$ cat config.mk
export PLATFORM = asap7
export DESIGN_NAME = mdu_hilo
export DESIGN_NICKNAME = d
export VERILOG_FILES = /design/src/rtl/mdu_hilo.sv
export SDC_FILE = /design/constraint.sdc
export NUM_CORES = 1
export LEC_CHECK = 0
export BUFFER_PORTS_ARGS = -buffer_cell BUFx2_ASAP7_75t_R
export CAP_MARGIN = 5
export CORE_UTILIZATION = 55
export CORNER = BC
export DETAILED_ROUTE_END_ITERATION = 10
export PLACE_DENSITY = 0.75
export SLEW_MARGIN = 10
export SYNTH_ARGS = -nofsm -noshare
export SYNTH_HDL_FRONTEND = slang
export SYNTH_SLANG_ARGS = --single-unit
$ cat constraint.sdc
# times in ps, capacitances in fF
create_clock -name clk -period 560 [get_ports clk]
set_input_delay 28 -clock clk [delete_from_list [all_inputs] [get_ports clk]]
set_output_delay 28 -clock clk [all_outputs]
set_load 2 [all_outputs]
$ cat src/rtl/mdu_hilo.sv
// mdu_hilo: iterative multiply/divide unit with architectural HI/LO registers.
//
// Ports:
//   clk        rising-edge clock
//   rst_n      asynchronous active-low reset
//   MDU_start  operation request, sampled on the rising edge
//   MDU_op     000 MULT, 001 MULTU, 010 DIV, 011 DIVU, 100 MTHI, 101 MTLO,
//              110/111 no-op
//   MDU_rs     rs operand (multiplicand / dividend / MT source)
//   MDU_rt     rt operand (multiplier / divisor)
//   MDU_busy   high while a mul/div is in progress (state != IDLE)
//   MDU_done   one-cycle pulse when HI/LO are written by a mul/div
//   MDU_hi     HI register
//   MDU_lo     LO register
//
// A mul/div walks IDLE -> CALC (ITER radix-2 steps) -> FIX (sign fix and
// HI/LO write). Signed operations iterate on magnitudes; the FIX edge
// restores the signs. MTHI/MTLO complete on their own edge while idle.

module mdu_hilo #(
    parameter int DATA_W = 32,
    parameter int ITER   = 32
) (
    input  logic              clk,
    input  logic              rst_n,
    input  logic              MDU_start,
    input  logic [2:0]        MDU_op,
    input  logic [DATA_W-1:0] MDU_rs,
    input  logic [DATA_W-1:0] MDU_rt,
    output logic              MDU_busy,
    output logic              MDU_done,
    output logic [DATA_W-1:0] MDU_hi,
    output logic [DATA_W-1:0] MDU_lo
);

    localparam int CW = (ITER > 1) ? $clog2(ITER) : 1;
    localparam int PW = 2 * DATA_W;

    typedef enum logic [1:0] {
        S_IDLE = 2'd0,
        S_CALC = 2'd1,
        S_FIX  = 2'd2
    } state_t;

    state_t state_q, state_d;

    // ------------------------------------------------------------------
    // Request decode
    // ------------------------------------------------------------------
    logic req_md;
    logic req_mthi;
    logic req_mtlo;
    logic accept_md;
    logic wr_mthi;
    logic wr_mtlo;

    assign req_md   = MDU_start & ~MDU_op[2];
    assign req_mthi = MDU_start & (MDU_op == 3'b100);
    assign req_mtlo = MDU_start & (MDU_op == 3'b101);

    // FIX hands straight over to a new mul/div so a request on the
    // done edge loses no cycle. MT writes stay idle-only: on the FIX
    // edge they would collide with the result write.
    assign accept_md = req_md &
                       ((state_q == S_IDLE) || (state_q == S_FIX));
    assign wr_mthi   = req_mthi & (state_q == S_IDLE);
    assign wr_mtlo   = req_mtlo & (state_q == S_IDLE);

    // Operand preparation: signed ops iterate on magnitudes.
    logic              op_signed;
    logic              op_div;
    logic              rs_neg;
    logic              rt_neg;
    logic [DATA_W-1:0] rs_mag;
    logic [DATA_W-1:0] rt_mag;

    assign op_signed = ~MDU_op[0];
    assign op_div    = MDU_op[1];
    assign rs_neg    = op_signed & MDU_rs[DATA_W-1];
    assign rt_neg    = op_signed & MDU_rt[DATA_W-1];
    assign rs_mag    = rs_neg ? -MDU_rs : MDU_rs;
    assign rt_mag    = rt_neg ? -MDU_rt : MDU_rt;

    // ------------------------------------------------------------------
    // Datapath state
    // ------------------------------------------------------------------
    // acc_q: mul = {partial product high, multiplier shifting out},
    //        div = {remainder, dividend shifting out / quotient in}.
    // opnd_q: value added (mul) or subtracted (div) each step.
    logic [PW-1:0]     acc_q,  acc_d;
    logic [DATA_W-1:0] opnd_q, opnd_d;
    logic [DATA_W-1:0] raw_q,  raw_d;
    logic              sa_q,   sa_d;
    logic              sb_q,   sb_d;
    logic              div_q,  div_d;
    logic              dz_q,   dz_d;
    logic [CW-1:0]     cnt_q,  cnt_d;
    logic [DATA_W-1:0] hi_q,   hi_d;
    logic [DATA_W-1:0] lo_q,   lo_d;
    logic              done_q, done_d;

    logic cnt_last;
    assign cnt_last = (cnt_q == CW'(ITER - 1));

    // ------------------------------------------------------------------
    // One radix-2 step
    // ------------------------------------------------------------------
    logic [DATA_W:0] mul_sum;
    logic [PW-1:0]   mul_next;
    logic [DATA_W:0] div_shift;
    logic [DATA_W:0] div_diff;
    logic [PW-1:0]   div_next;

    always_comb begin
        mul_sum  = {1'b0, acc_q[PW-1:DATA_W]} +
                   (acc_q[0] ? {1'b0, opnd_q} : {(DATA_W+1){1'b0}});
        mul_next = {mul_sum, acc_q[DATA_W-1:1]};

        // Restoring division: a borrow out of the trial subtract keeps
        // the shifted remainder and records a 0 quotient bit.
        div_shift = {acc_q[PW-1:DATA_W], acc_q[DATA_W-1]};
        div_diff  = div_shift - {1'b0, opnd_q};
        if (div_diff[DATA_W]) begin
            div_next = {div_shift[DATA_W-1:0],
                        acc_q[DATA_W-2:0], 1'b0};
        end else begin
            div_next = {div_diff[DATA_W-1:0],
                        acc_q[DATA_W-2:0], 1'b1};
        end
    end

    // ------------------------------------------------------------------
    // Sign correction and final HI/LO values
    // ------------------------------------------------------------------
    logic              res_neg;
    logic [PW-1:0]     prod_fix;
    logic [DATA_W-1:0] quo_fix;
    logic [DATA_W-1:0] rem_fix;
    logic [DATA_W-1:0] res_hi;
    logic [DATA_W-1:0] res_lo;

    always_comb begin
        res_neg  = sa_q ^ sb_q;
        prod_fix = res_neg ? -acc_q : acc_q;
        quo_fix  = res_neg ? -acc_q[DATA_W-1:0] : acc_q[DATA_W-1:0];
        // Remainder follows the dividend's sign.
        rem_fix  = sa_q ? -acc_q[PW-1:DATA_W] : acc_q[PW-1:DATA_W];

        res_hi = prod_fix[PW-1:DATA_W];
        res_lo = prod_fix[DATA_W-1:0];
        if (div_q) begin
            if (dz_q) begin
                // Divide by zero: all-ones quotient, dividend as given.
                res_hi = raw_q;
                res_lo = {DATA_W{1'b1}};
            end else begin
                res_hi = rem_fix;
                res_lo = quo_fix;
            end
        end
    end

    // ------------------------------------------------------------------
    // FSM: state register
    // ------------------------------------------------------------------
    always_ff @(posedge clk or negedge rst_n) begin
        if (!rst_n) begin
            state_q <= S_IDLE;
        end else begin
            state_q <= state_d;
        end
    end

    // ------------------------------------------------------------------
    // FSM: next state
    // ------------------------------------------------------------------
    always_comb begin
        state_d = state_q;
        unique case (state_q)
            S_IDLE: begin
                if (accept_md) state_d = S_CALC;
            end
            S_CALC: begin
                if (cnt_last) state_d = S_FIX;
            end
            S_FIX: begin
                state_d = accept_md ? S_CALC : S_IDLE;
            end
            default: state_d = S_IDLE;
        endcase
    end

    // ------------------------------------------------------------------
    // FSM: outputs
    // ------------------------------------------------------------------
    always_comb begin
        MDU_busy = (state_q != S_IDLE);
    end

    // ------------------------------------------------------------------
    // Datapath next state
    // ------------------------------------------------------------------
    always_comb begin
        acc_d  = acc_q;
        opnd_d = opnd_q;
        raw_d  = raw_q;
        sa_d   = sa_q;
        sb_d   = sb_q;
        div_d  = div_q;
        dz_d   = dz_q;
        cnt_d  = cnt_q;

        if (accept_md) begin
            opnd_d = op_div ? rt_mag : rs_mag;
            acc_d  = {{DATA_W{1'b0}}, (op_div ? rs_mag : rt_mag)};
            raw_d  = MDU_rs;
            sa_d   = rs_neg;
            sb_d   = rt_neg;
            div_d  = op_div;
            dz_d   = op_div & (MDU_rt == {DATA_W{1'b0}});
            cnt_d  = '0;
        end else if (state_q == S_CALC) begin
            acc_d = div_q ? div_next : mul_next;
            cnt_d = cnt_q + CW'(1);
        end
    end

    always_comb begin
        hi_d   = hi_q;
        lo_d   = lo_q;
        done_d = 1'b0;
        if (state_q == S_FIX) begin
            hi_d   = res_hi;
            lo_d   = res_lo;
            done_d = 1'b1;
        end else begin
            if (wr_mthi) hi_d = MDU_rs;
            if (wr_mtlo) lo_d = MDU_rs;
        end
    end

    // ------------------------------------------------------------------
    // Datapath registers
    // ------------------------------------------------------------------
    always_ff @(posedge clk or negedge rst_n) begin
        if (!rst_n) begin
            acc_q  <= '0;
            opnd_q <= '0;
            raw_q  <= '0;
            sa_q   <= 1'b0;
            sb_q   <= 1'b0;
            div_q  <= 1'b0;
            dz_q   <= 1'b0;
            cnt_q  <= '0;
            hi_q   <= '0;
            lo_q   <= '0;
            done_q <= 1'b0;
        end else begin
            acc_q  <= acc_d;
            opnd_q <= opnd_d;
            raw_q  <= raw_d;
            sa_q   <= sa_d;
            sb_q   <= sb_d;
            div_q  <= div_d;
            dz_q   <= dz_d;
            cnt_q  <= cnt_d;
            hi_q   <= hi_d;
            lo_q   <= lo_d;
            done_q <= done_d;
        end
    end

    assign MDU_hi   = hi_q;
    assign MDU_lo   = lo_q;
    assign MDU_done = done_q;

endmodule

==> flow_metrics.tcl, run 1 <==
set metrics [dict create \
    regArea_sq_um 77.33 \
    postLayoutCoreUtil_pct 59.70 \
    max_freq_mhz 2158 \
    drt_iter0_markers 849 \
    cp.required_ps 617 \
    arrival_ps 520 \
    most-common-layout-cells "AO21x1 (286), XNOR2x2 (223), DFFASRHQNx1 (204), TIEHIx1 (204), BUFx2 (202)" \
    vias 26640 \
    cts_sinks 204 \
    final_common_cell "AO21x1" \
    setup_violations 0 \
    yosysSeqAreaShare_pct 24.85 \
    synth.distinct_cells 47 \
    dominantRegCellSynth "DFFASRHQNx1" \
    ant_nets 0 \
    syn2layout_area_growth_pct 7.050 \
    leakagePower_uw 0.1972 \
    path_clk_slew_ps 14 \
    start_util_pct 55.77 \
    wl_microns 9582 \
    die_area_sq_um 665.0 \
    grt_pass1_wl_microns 13890 \
    cp_max_fo 24 \
    slew_viol_final 0 \
    first_pass_iters 5 \
    max-slew-margin-rel_pct 22.93 \
    vias_per_cell 9.229 \
    die_h_microns 25.79 \
    status "finished, final reports clean" \
    cp-end-kind "flip-flop" \
    multi_input_area_sq_um 210.1 \
    drv_cap 0 \
    first_global_vias 22920 \
    route.detailed.drc 0 \
    min_path_type "input port to flip-flop" \
    powerDensity_nw_per_um2 22750 \
    ys_seq_elements 204 \
    tns_ps 0 \
    cts_tree "built" \
    fp.coreArea_sq_um 558.1 \
    clock_path_buffers 3 \
    period_share_pct 82.75 \
    grt_usage_pct 16.68 \
    critPathLaunchType "flip-flop" \
    synthesis.area_sq_um 311.3 \
    tightest_slew_ps 246.6 \
    yosys_warnings 1 \
    diodes 0 \
    avgSynthCellArea_sq_um 0.1257 \
    gp_congestion 0.6637 \
    finalHoldViolCount 0 \
    clock_skew_ps 6.722 \
    grt.overflow.total 0 \
    drive_gt1_share_pct 37.54 \
    cts_buffers 14 \
    fp.dieW_microns 25.79 \
    cts_root_buf "BUFx8" \
    path_class "flip-flop to flip-flop" \
    nFillCells 2879 \
    fin_nets 2776 \
    hpwl_microns 7089 \
    io_buffers 135 \
    postSynthCellCount 2476 \
    htree_levels 1 \
    rows 87 \
    synthArstFlopShare_pct 100.0 \
    period_minus_slack_ps 463.4 \
    rsz0062_at_grt "no" \
    ir_drop_v 0.006751 \
    wl_per_cell_microns 3.320 \
    clock_latency_ps 66 \
    boundaryPins 136 \
    grt_max_degree 105 \
]
state kept, by name, summed over array words and instances (netlist names):
register / count
MDU_done: 1
MDU_hi: 32
MDU_lo: 32
acc_q: 64
cnt_q: 5
div_q: 1
dz_q: 1
opnd_q: 32
raw_q: 32
sa_q: 1
sb_q: 1
state_q: 2
layer usage:
layer / up-vias / wire length [microns] / GRT usage [%]
M1: 9062 / - / -
M2: 14480 / 2838 / 38.03
M3: 2814 / 4679 / 34.21
M4: 274 / 1696 / 5.088
M5: 6 / 364 / 3.968
M6: 0 / 3 / 0
M7: - / 0 / 0
cell type report:
class	instances	share of cell area, %
Timing Repair Buffer	227	5.325
Clock inverter	3	0.2319
Tap cell	174	1.523
Inverter	174	2.310
Tie cell	204	2.678
Multi-Input combinational cell	1879	63.06
Clock buffer	21	1.663
Sequential cell	204	23.21
critical path, cell delays in order (launching register included):
cell and delay [ps]:
DFFASRHQNx1 76, INVx1 38, AO22x1 29, AO32x1 29, AO221x1 38, AO221x1 28, AO22x1 36, NOR3x1 81
AND3x1 37, XNOR2x2 25, AO222x2 29
metrics by stage:
stage          power (uW)  setup WS (ps)  cell area (sq um)  hold WS, ps  cells
2_1_floorplan        6325          124.4              320.1        11.10   2679
3_3_place_gp         6915          120.5              321.3        43.00   2792
3_5_place_dp         6964          112.6              321.3        43.45   2792
4_1_cts              7478          108.1              332.5       0.6562   2883
5_1_grt              7740          88.69              333.2        1.104   2886
6_report             7580          96.60              333.2        1.980   2886
final timing paths:
check                      startpoint    endpoint  slack (ps)  cells past startpoint
setup / recovery            acc_q[49]   acc_q[42]          97                     10
hold / removal             MDU_rt[28]  opnd_q[28]           2                      3
setup reg to reg            acc_q[49]   acc_q[42]          97                     10
hold reg to reg              cnt_q[4]  state_q[1]          44                      1
min in group asynchronous       rst_n    acc_q[9]           3                      3
max in group asynchronous       rst_n  opnd_q[21]         440                      5
what timing repair did:
item,in CTS,in global routing
endpoints found under the hold margin,114,1
setup buffers,0,0
gates resized for setup,0,0
hold buffers,67,1
cells by family (layout without fill, tap and decap cells):
logic type	count (synthesis)	after routing	synth area share [%]
flops	204	204	24.85
other cells	1	204	0.01405
xor+xnor	267	267	13.76
buf+inv	392	425	7.678
simple gates	769	769	22.67
fa+ha+maj	34	34	1.480
compound gates	809	809	29.55
report_power, final:
group / switching (uW) / internal, uW / total [uW] / leakage (uW)
clock network: 222 / 280 / 502 / 0.00573
registers: 580 / 964 / 1540 / 0.0240
logic: 2490 / 3050 / 5530 / 0.167
total: 3290 / 4290 / 7580 / 0.197
cell usage after synthesis, types with 4 or more instances:
master / instances / area share [%]
AO21x1: 286 / 8.0
XNOR2x2: 223 / 11
BUFx2: 207 / 4.8
DFFASRHQNx1: 204 / 25
INVx1: 168 / 2.4
AND2x2: 145 / 4.1
NOR2x1: 141 / 4.0
NAND2x1: 119 / 3.3
OA21x2: 118 / 3.9
OR3x1: 88 / 2.5
AND3x1: 85 / 2.4
OA211x2: 78 / 2.9
OR2x2: 57 / 1.6
OAI21x1: 53 / 2.0
AOI22x1: 49 / 2.3
AO221x1: 48 / 2.2
AOI21x1: 47 / 1.8
AND4x1: 45 / 1.5
XOR2x2: 43 / 2.2
OR4x1: 38 / 1.2
AO32x1: 34 / 1.3
AO222x2: 32 / 1.8
MAJx2: 32 / 1.3
AND5x1: 22 / 0.82
AO22x1: 17 / 0.72
OR5x1: 13 / 0.49
NOR3x1: 10 / 0.52
AOI211x1: 9 / 0.51
OA22x2: 9 / 0.42
BUFx3: 8 / 0.22
OA222x2: 8 / 0.45
OAI22x1: 8 / 0.37
INVx2: 6 / 0.11
NAND3x1: 4 / 0.21
Power figures use the tool's default switching activity.
==> run 2: changes to the inputs <==
==> constraint.sdc (replaced) <==
# times in ps, capacitances in fF
create_clock -name clk -period 452 [get_ports clk]
set_input_delay 22.6 -clock clk [delete_from_list [all_inputs] [get_ports clk]]
set_output_delay 22.6 -clock clk [all_outputs]
set_load 2 [all_outputs]
==> run 2 against run 1 <==
Combinational power up 29%; first-iteration DRC count up 16%; clock power up 4.2%; via count up 2.1%; register-to-register slack worse by 55 ps; design area up 1.7%; fmax up 13%; critical path depth up 1.
==> flow_metrics.tcl, run 2 (synthesis results as in run 1) <==
set metrics [dict create \
    diodes 0 \
    cts_sinks 204 \
    r2r_cells 11 \
    nFillCells 2949 \
    syn2layout_area_growth_pct 8.891 \
    r2r_start "acc_q[49]" \
    critPathLaunchType "flip-flop" \
    period_share_pct 90.83 \
    setup_violations 0 \
    grt.overflow.total 0 \
    m4_length_microns 1712 \
    drv_cap 0 \
    powerDensity_nw_per_um2 27550 \
    tightest_slew_ps 319.9 \
    wl_per_cell_microns 3.191 \
    leakagePower_uw 0.2011 \
    ir_drop_v 0.009097 \
    fin_area_sq_um 338.9 \
    grt_max_degree 107 \
    vias 27190 \
    vias_per_cell 9.155 \
    hold_end "opnd_q[15]" \
    die_area_sq_um 665.0 \
    start_util_pct 55.77 \
    dpl_cell_area_sq_um 326.0 \
    path_clk_slew_ps 20 \
    whs_path_depth 4 \
    boundaryPins 136 \
    cts_root_buf "BUFx8" \
    multi_input_area_sq_um 210.1 \
    period_minus_slack_ps 410.5 \
    drt_iter0_markers 983 \
    status "finished, final reports clean" \
    top_register "acc_q" \
    fin_nets 2862 \
    cts_buffers 13 \
    grt_pass1_wl_microns 13680 \
    rsz0062_at_grt "no" \
    hold_ws_ps 1.773 \
    hpwl_microns 7044 \
    max_freq_mhz 2436 \
    slew_viol_final 0 \
    wl_m2_microns 2840 \
    worstHoldStart "MDU_rt[15]" \
    critPathMaxStageDelay_ps 63 \
    post_cts_resized 0 \
    grt_usage_pct 16.40 \
    cp.required_ps 512 \
    tns_ps 0 \
    r2r_setup_slack_ps 41 \
    io_buffers 135 \
    cp-end-kind "flip-flop" \
    first_global_vias 23020 \
    cp_max_fo 17 \
    fp.dieW_microns 25.79 \
    wl_microns 9477 \
    route.detailed.drc 0 \
    arrival_ps 470 \
    ant_nets 0 \
    clock_latency_ps 68 \
    fp.coreArea_sq_um 558.1 \
    first_pass_iters 7 \
    rows 87 \
    cts_tree "built" \
    max-slew-margin-rel_pct 0.02950 \
    die_h_microns 25.79 \
    path_class "flip-flop to flip-flop" \
    slowest_stage "DFFASRHQNx1" \
    rr_endpoint "acc_q[42]" \
    final_common_cell "AO21x1" \
    cp_cell_sequence "INVx1 > AO22x1 > AO32x1 > AO221x1 > AO221x1 > AO22x1 > NOR3x1 > BUFx6f > AND3x1 > XNOR2x2 > AO222x2" \
    min_path_type "input port to flip-flop" \
    finalHoldViolCount 0 \
    regArea_sq_um 77.33 \
    htree_levels 1 \
    clock_skew_ps 9.445 \
    clock_path_buffers 3 \
    largest_register_ff_count 64 \
    m3WireLength_microns 4619 \
    gp_congestion 0.6596 \
    most-common-layout-cells "AO21x1 (286), BUFx2 (242), XNOR2x2 (223)" \
    drive_gt1_share_pct 39.41 \
]
==> run 2: what timing repair did <==
action,4_1_cts,5_1_grt
hold buffers,101,5
setup buffers,0,0
endpoints found under the hold margin,133,24
==> run 2: cell type report <==
type	count	share of cell area (%)
clock buffer	15	1.144
clock inverter	6	0.3786
inverter	174	2.271
multi-input combinational	1879	61.99
sequential	204	22.82
tap	174	1.497
tie	204	2.633
timing repair buffer	314	7.266
==> run 2: worst max-delay path: cells and delay by family, from the launching register on <==
family | cells | cell delay (ps)
and+or+nand+nor | 2 | 61
AOI/OAI and AO/OA | 6 | 185
DFF | 1 | 63
buffers and inverters | 2 | 56
xor gates and xnor gates | 1 | 25
==> run 2: worst max path at each step <==
stage,slack (ps),startpoint,depth (start not counted),endpoint
CTS,57,acc_q[49],11,acc_q[42]
detailed placement,59,acc_q[49],11,acc_q[42]
finish,41,acc_q[49],11,acc_q[42]
global placement,64,acc_q[49],11,acc_q[42]
floorplan,16,acc_q[0],16,acc_q[55]
global route,37,acc_q[49],11,acc_q[42]
==> run 2: stage by stage <==
step | utilization (%) | cells | power (uW) | worst slack (ps)
after floorplan | - | 2679 | 7836 | 16.43
after global placement | 58.42 | 2843 | 8614 | 64.34
after detailed placement | 58.42 | 2843 | 8677 | 59.22
after CTS | 60.66 | 2965 | 9220 | 56.55
after global routing | 60.73 | 2970 | 9535 | 37.35
final | 60.73 | 2970 | 9338 | 41.47
==> run 2: layer usage <==
layer | GRT usage, % | part of all wire [%]
M6 | 0 | 0.053
M7 | 0 | 0
M3 | 33.49 | 49
M5 | 3.151 | 3.2
M4 | 5.429 | 18
M2 | 37.84 | 30
==> run 2: where the power goes <==
part           internal, uW  switching, uW  leakage (uW)
combinational          3830           3300         0.173
clock                   250            273       0.00434
sequential             1190            497        0.0240
total                  5270           4070         0.201
==> run 3: changes to the inputs <==
--- a/config.mk
+++ b/config.mk
@@ -7,11 +7,12 @@
 export LEC_CHECK = 0
 export BUFFER_PORTS_ARGS = -buffer_cell BUFx2_ASAP7_75t_R
 export CAP_MARGIN = 5
+export CORE_MARGIN = 2.5
 export CORE_UTILIZATION = 55
 export CORNER = BC
 export DETAILED_ROUTE_END_ITERATION = 10
 export PLACE_DENSITY = 0.75
-export SLEW_MARGIN = 10
+export SLEW_MARGIN = 20
 export SYNTH_ARGS = -nofsm -noshare
 export SYNTH_HDL_FRONTEND = slang
 export SYNTH_SLANG_ARGS = --single-unit
==> constraint.sdc (replaced) <==
# times in ps, capacitances in fF
create_clock -name clk -period 452 [get_ports clk]
set_input_delay 22.6 -clock clk [delete_from_list [all_inputs] [get_ports clk]]
set_output_delay 22.6 -clock clk [all_outputs]
set_load 5 [all_outputs]
==> run 3 against run 2 <==
First-iteration DRC count is 7.7% lower; critical path depth unchanged; sequential share of layout area barely moved.
==> flow_metrics.tcl, run 3 (synthesis results as in run 1) <==
set metrics [dict create \
    powerDensity_nw_per_um2 28060 \
    die_h_microns 28.79 \
    gr-usage-m4_pct 5.218 \
    grt_usage_pct 13.58 \
    drt_iter0_markers 907 \
    min_path_type "input port to flip-flop" \
    cts_root_buf "BUFx8" \
    rows 87 \
    cts_tree "built" \
    fp.dieW_microns 28.79 \
    final_common_cell "AO21x1" \
    slew_viol_final 0 \
    clock_latency_ps 66 \
    cts_setup_buffers 0 \
    ant_nets 0 \
    cp-end-kind "flip-flop" \
    die_area_sq_um 828.7 \
    fp.coreArea_sq_um 556.9 \
    cts_sinks 204 \
    leakagePower_uw 0.2020 \
    cts_buffers 14 \
    finalWorstSetupSlack_ps 39.37 \
    nFillCells 2890 \
    multi_input_area_sq_um 210.1 \
    clock_path_buffers 3 \
    vias 27460 \
    clock_skew_ps 6.950 \
    setup_violations 0 \
    wl_microns 9827 \
    tns_ps 0 \
    status "finished, final reports clean" \
    pre_cts_ws_ps 58.07 \
    route.detailed.drc 0 \
    finalHoldViolCount 0 \
    most-common-layout-cells "AO21x1 (286), BUFx2 (241), XNOR2x2 (223)" \
    drv_cap 0 \
    grt_max_degree 107 \
    grt.overflow.total 0 \
    path_class "flip-flop to flip-flop" \
    gp_congestion 0.6482 \
    critPathMaxStageDelay_ps 67 \
    slowest_stage "DFFASRHQNx1" \
    m3_usage_pct 27.35 \
    arrival_ps 461 \
    cp_cell_sequence "BUFx3 > BUFx6f > OR2x2 > XNOR2x2 > OR4x1 > OAI21x1 > AO32x1 > AO31x2 > AO21x1 > XOR2x2 > OA211x2" \
    max-slew-margin-rel_pct 18.37 \
    io_buffers 135 \
    finalPower_uw 9525 \
    ir_drop_v 0.008320 \
    fin_nets 2865 \
    first_pass_iters 5 \
    critPathLaunchType "flip-flop" \
    path_clk_slew_ps 18 \
    wl_per_cell_microns 3.307 \
    top_register "acc_q" \
    first_global_vias 23210 \
    m4_length_microns 1827 \
    grt_pass1_wl_microns 14130 \
    grt.busiest_layer "M2" \
    boundaryPins 136 \
    largest_register_ff_count 64 \
    m3WireLength_microns 4693 \
    period_minus_slack_ps 412.6 \
    diodes 0 \
    start_util_pct 55.90 \
    wl_m2_microns 2888 \
    regArea_sq_um 77.33 \
    period_share_pct 91.29 \
    hpwl_microns 7193 \
    tightest_slew_ps 261.2 \
    htree_levels 1 \
    drive_gt1_share_pct 39.46 \
    max_freq_mhz 2423 \
    m2_usage_pct 30.24 \
    rsz0062_at_grt "no" \
    syn2layout_area_growth_pct 9.055 \
    cp_max_fo 53 \
    vias_per_cell 9.240 \
    cp.required_ps 500 \
]
-- run 3: cell types whose count changed in the layout (fill, tap and decap cells not counted), sizes merged --
cell / previous run / this run
BUF: 329 / 333
CKINVDC: 3 / 1
-- run 3: worst paths after layout --
check | cells after the start | endpoint | from | slack (ps)
setup / recovery | 11 | acc_q[61] | acc_q[0] | 39
hold / removal | 4 | raw_q[12] | MDU_rs[12] | 0.8
setup reg to reg | 11 | acc_q[61] | acc_q[0] | 39
hold reg to reg | 1 | state_q[1] | cnt_q[4] | 44
max in group asynchronous | 6 | MDU_lo[17] | rst_n | 356
min in group asynchronous | 5 | acc_q[50] | rst_n | 5
-- run 3: layout make-up --
class | instances | area share [%]
Tap cell | 174 | 1.495
Sequential cell | 204 | 22.78
Multi-Input combinational cell | 1879 | 61.90
Clock buffer | 17 | 1.409
Timing Repair Buffer | 316 | 7.336
Clock inverter | 4 | 0.1804
Tie cell | 204 | 2.629
Inverter | 174 | 2.268
-- run 3: report_power, final --
group / leakage (uW) / internal, uW / switching [uW]
clock network: 0.00506 / 303 / 273
logic: 0.173 / 3830 / 3420
registers: 0.0240 / 1190 / 501
total: 0.202 / 5330 / 4190
-- run 3: routing by layer --
metal,share of wire [%],vias to the layer above
M3,48,3116
M1,-,9238
M4,19,328
M6,0.071,0
M5,4.2,14
M7,0,-
M2,29,14770
-- run 3: critical path: cells and delay by family, from the launching register on --
| kind | cells | cell delay (ps) |
|---|---|---|
| compound gates | 5 | 89 |
| xor+xnor | 2 | 46 |
| buf+inv | 2 | 67 |
| flops | 1 | 67 |
| simple gates | 2 | 70 |
-- run 3: stage by stage --
| step | hold WS [ps] | cell area (sq um) | std cells | util, % |
|---|---|---|---|---|
| final | 0.8064 | 339.4 | 2972 | 60.96 |
| after global routing | 1.581 | 339.4 | 2972 | 60.96 |
| after CTS | 0.2936 | 339.0 | 2969 | 60.87 |
| after detailed placement | 44.20 | 325.9 | 2843 | 58.53 |
| after global placement | 42.80 | 325.9 | 2843 | 58.53 |
| after floorplan | 5.697 | 320.1 | 2679 | - |
-- run 3: timing repair --
| item | CTS | global route |
|---|---|---|
| hold buffers | 105 | 2 |
| gates resized for setup | 0 | 0 |
| endpoints found under the hold margin | 180 | 2 |
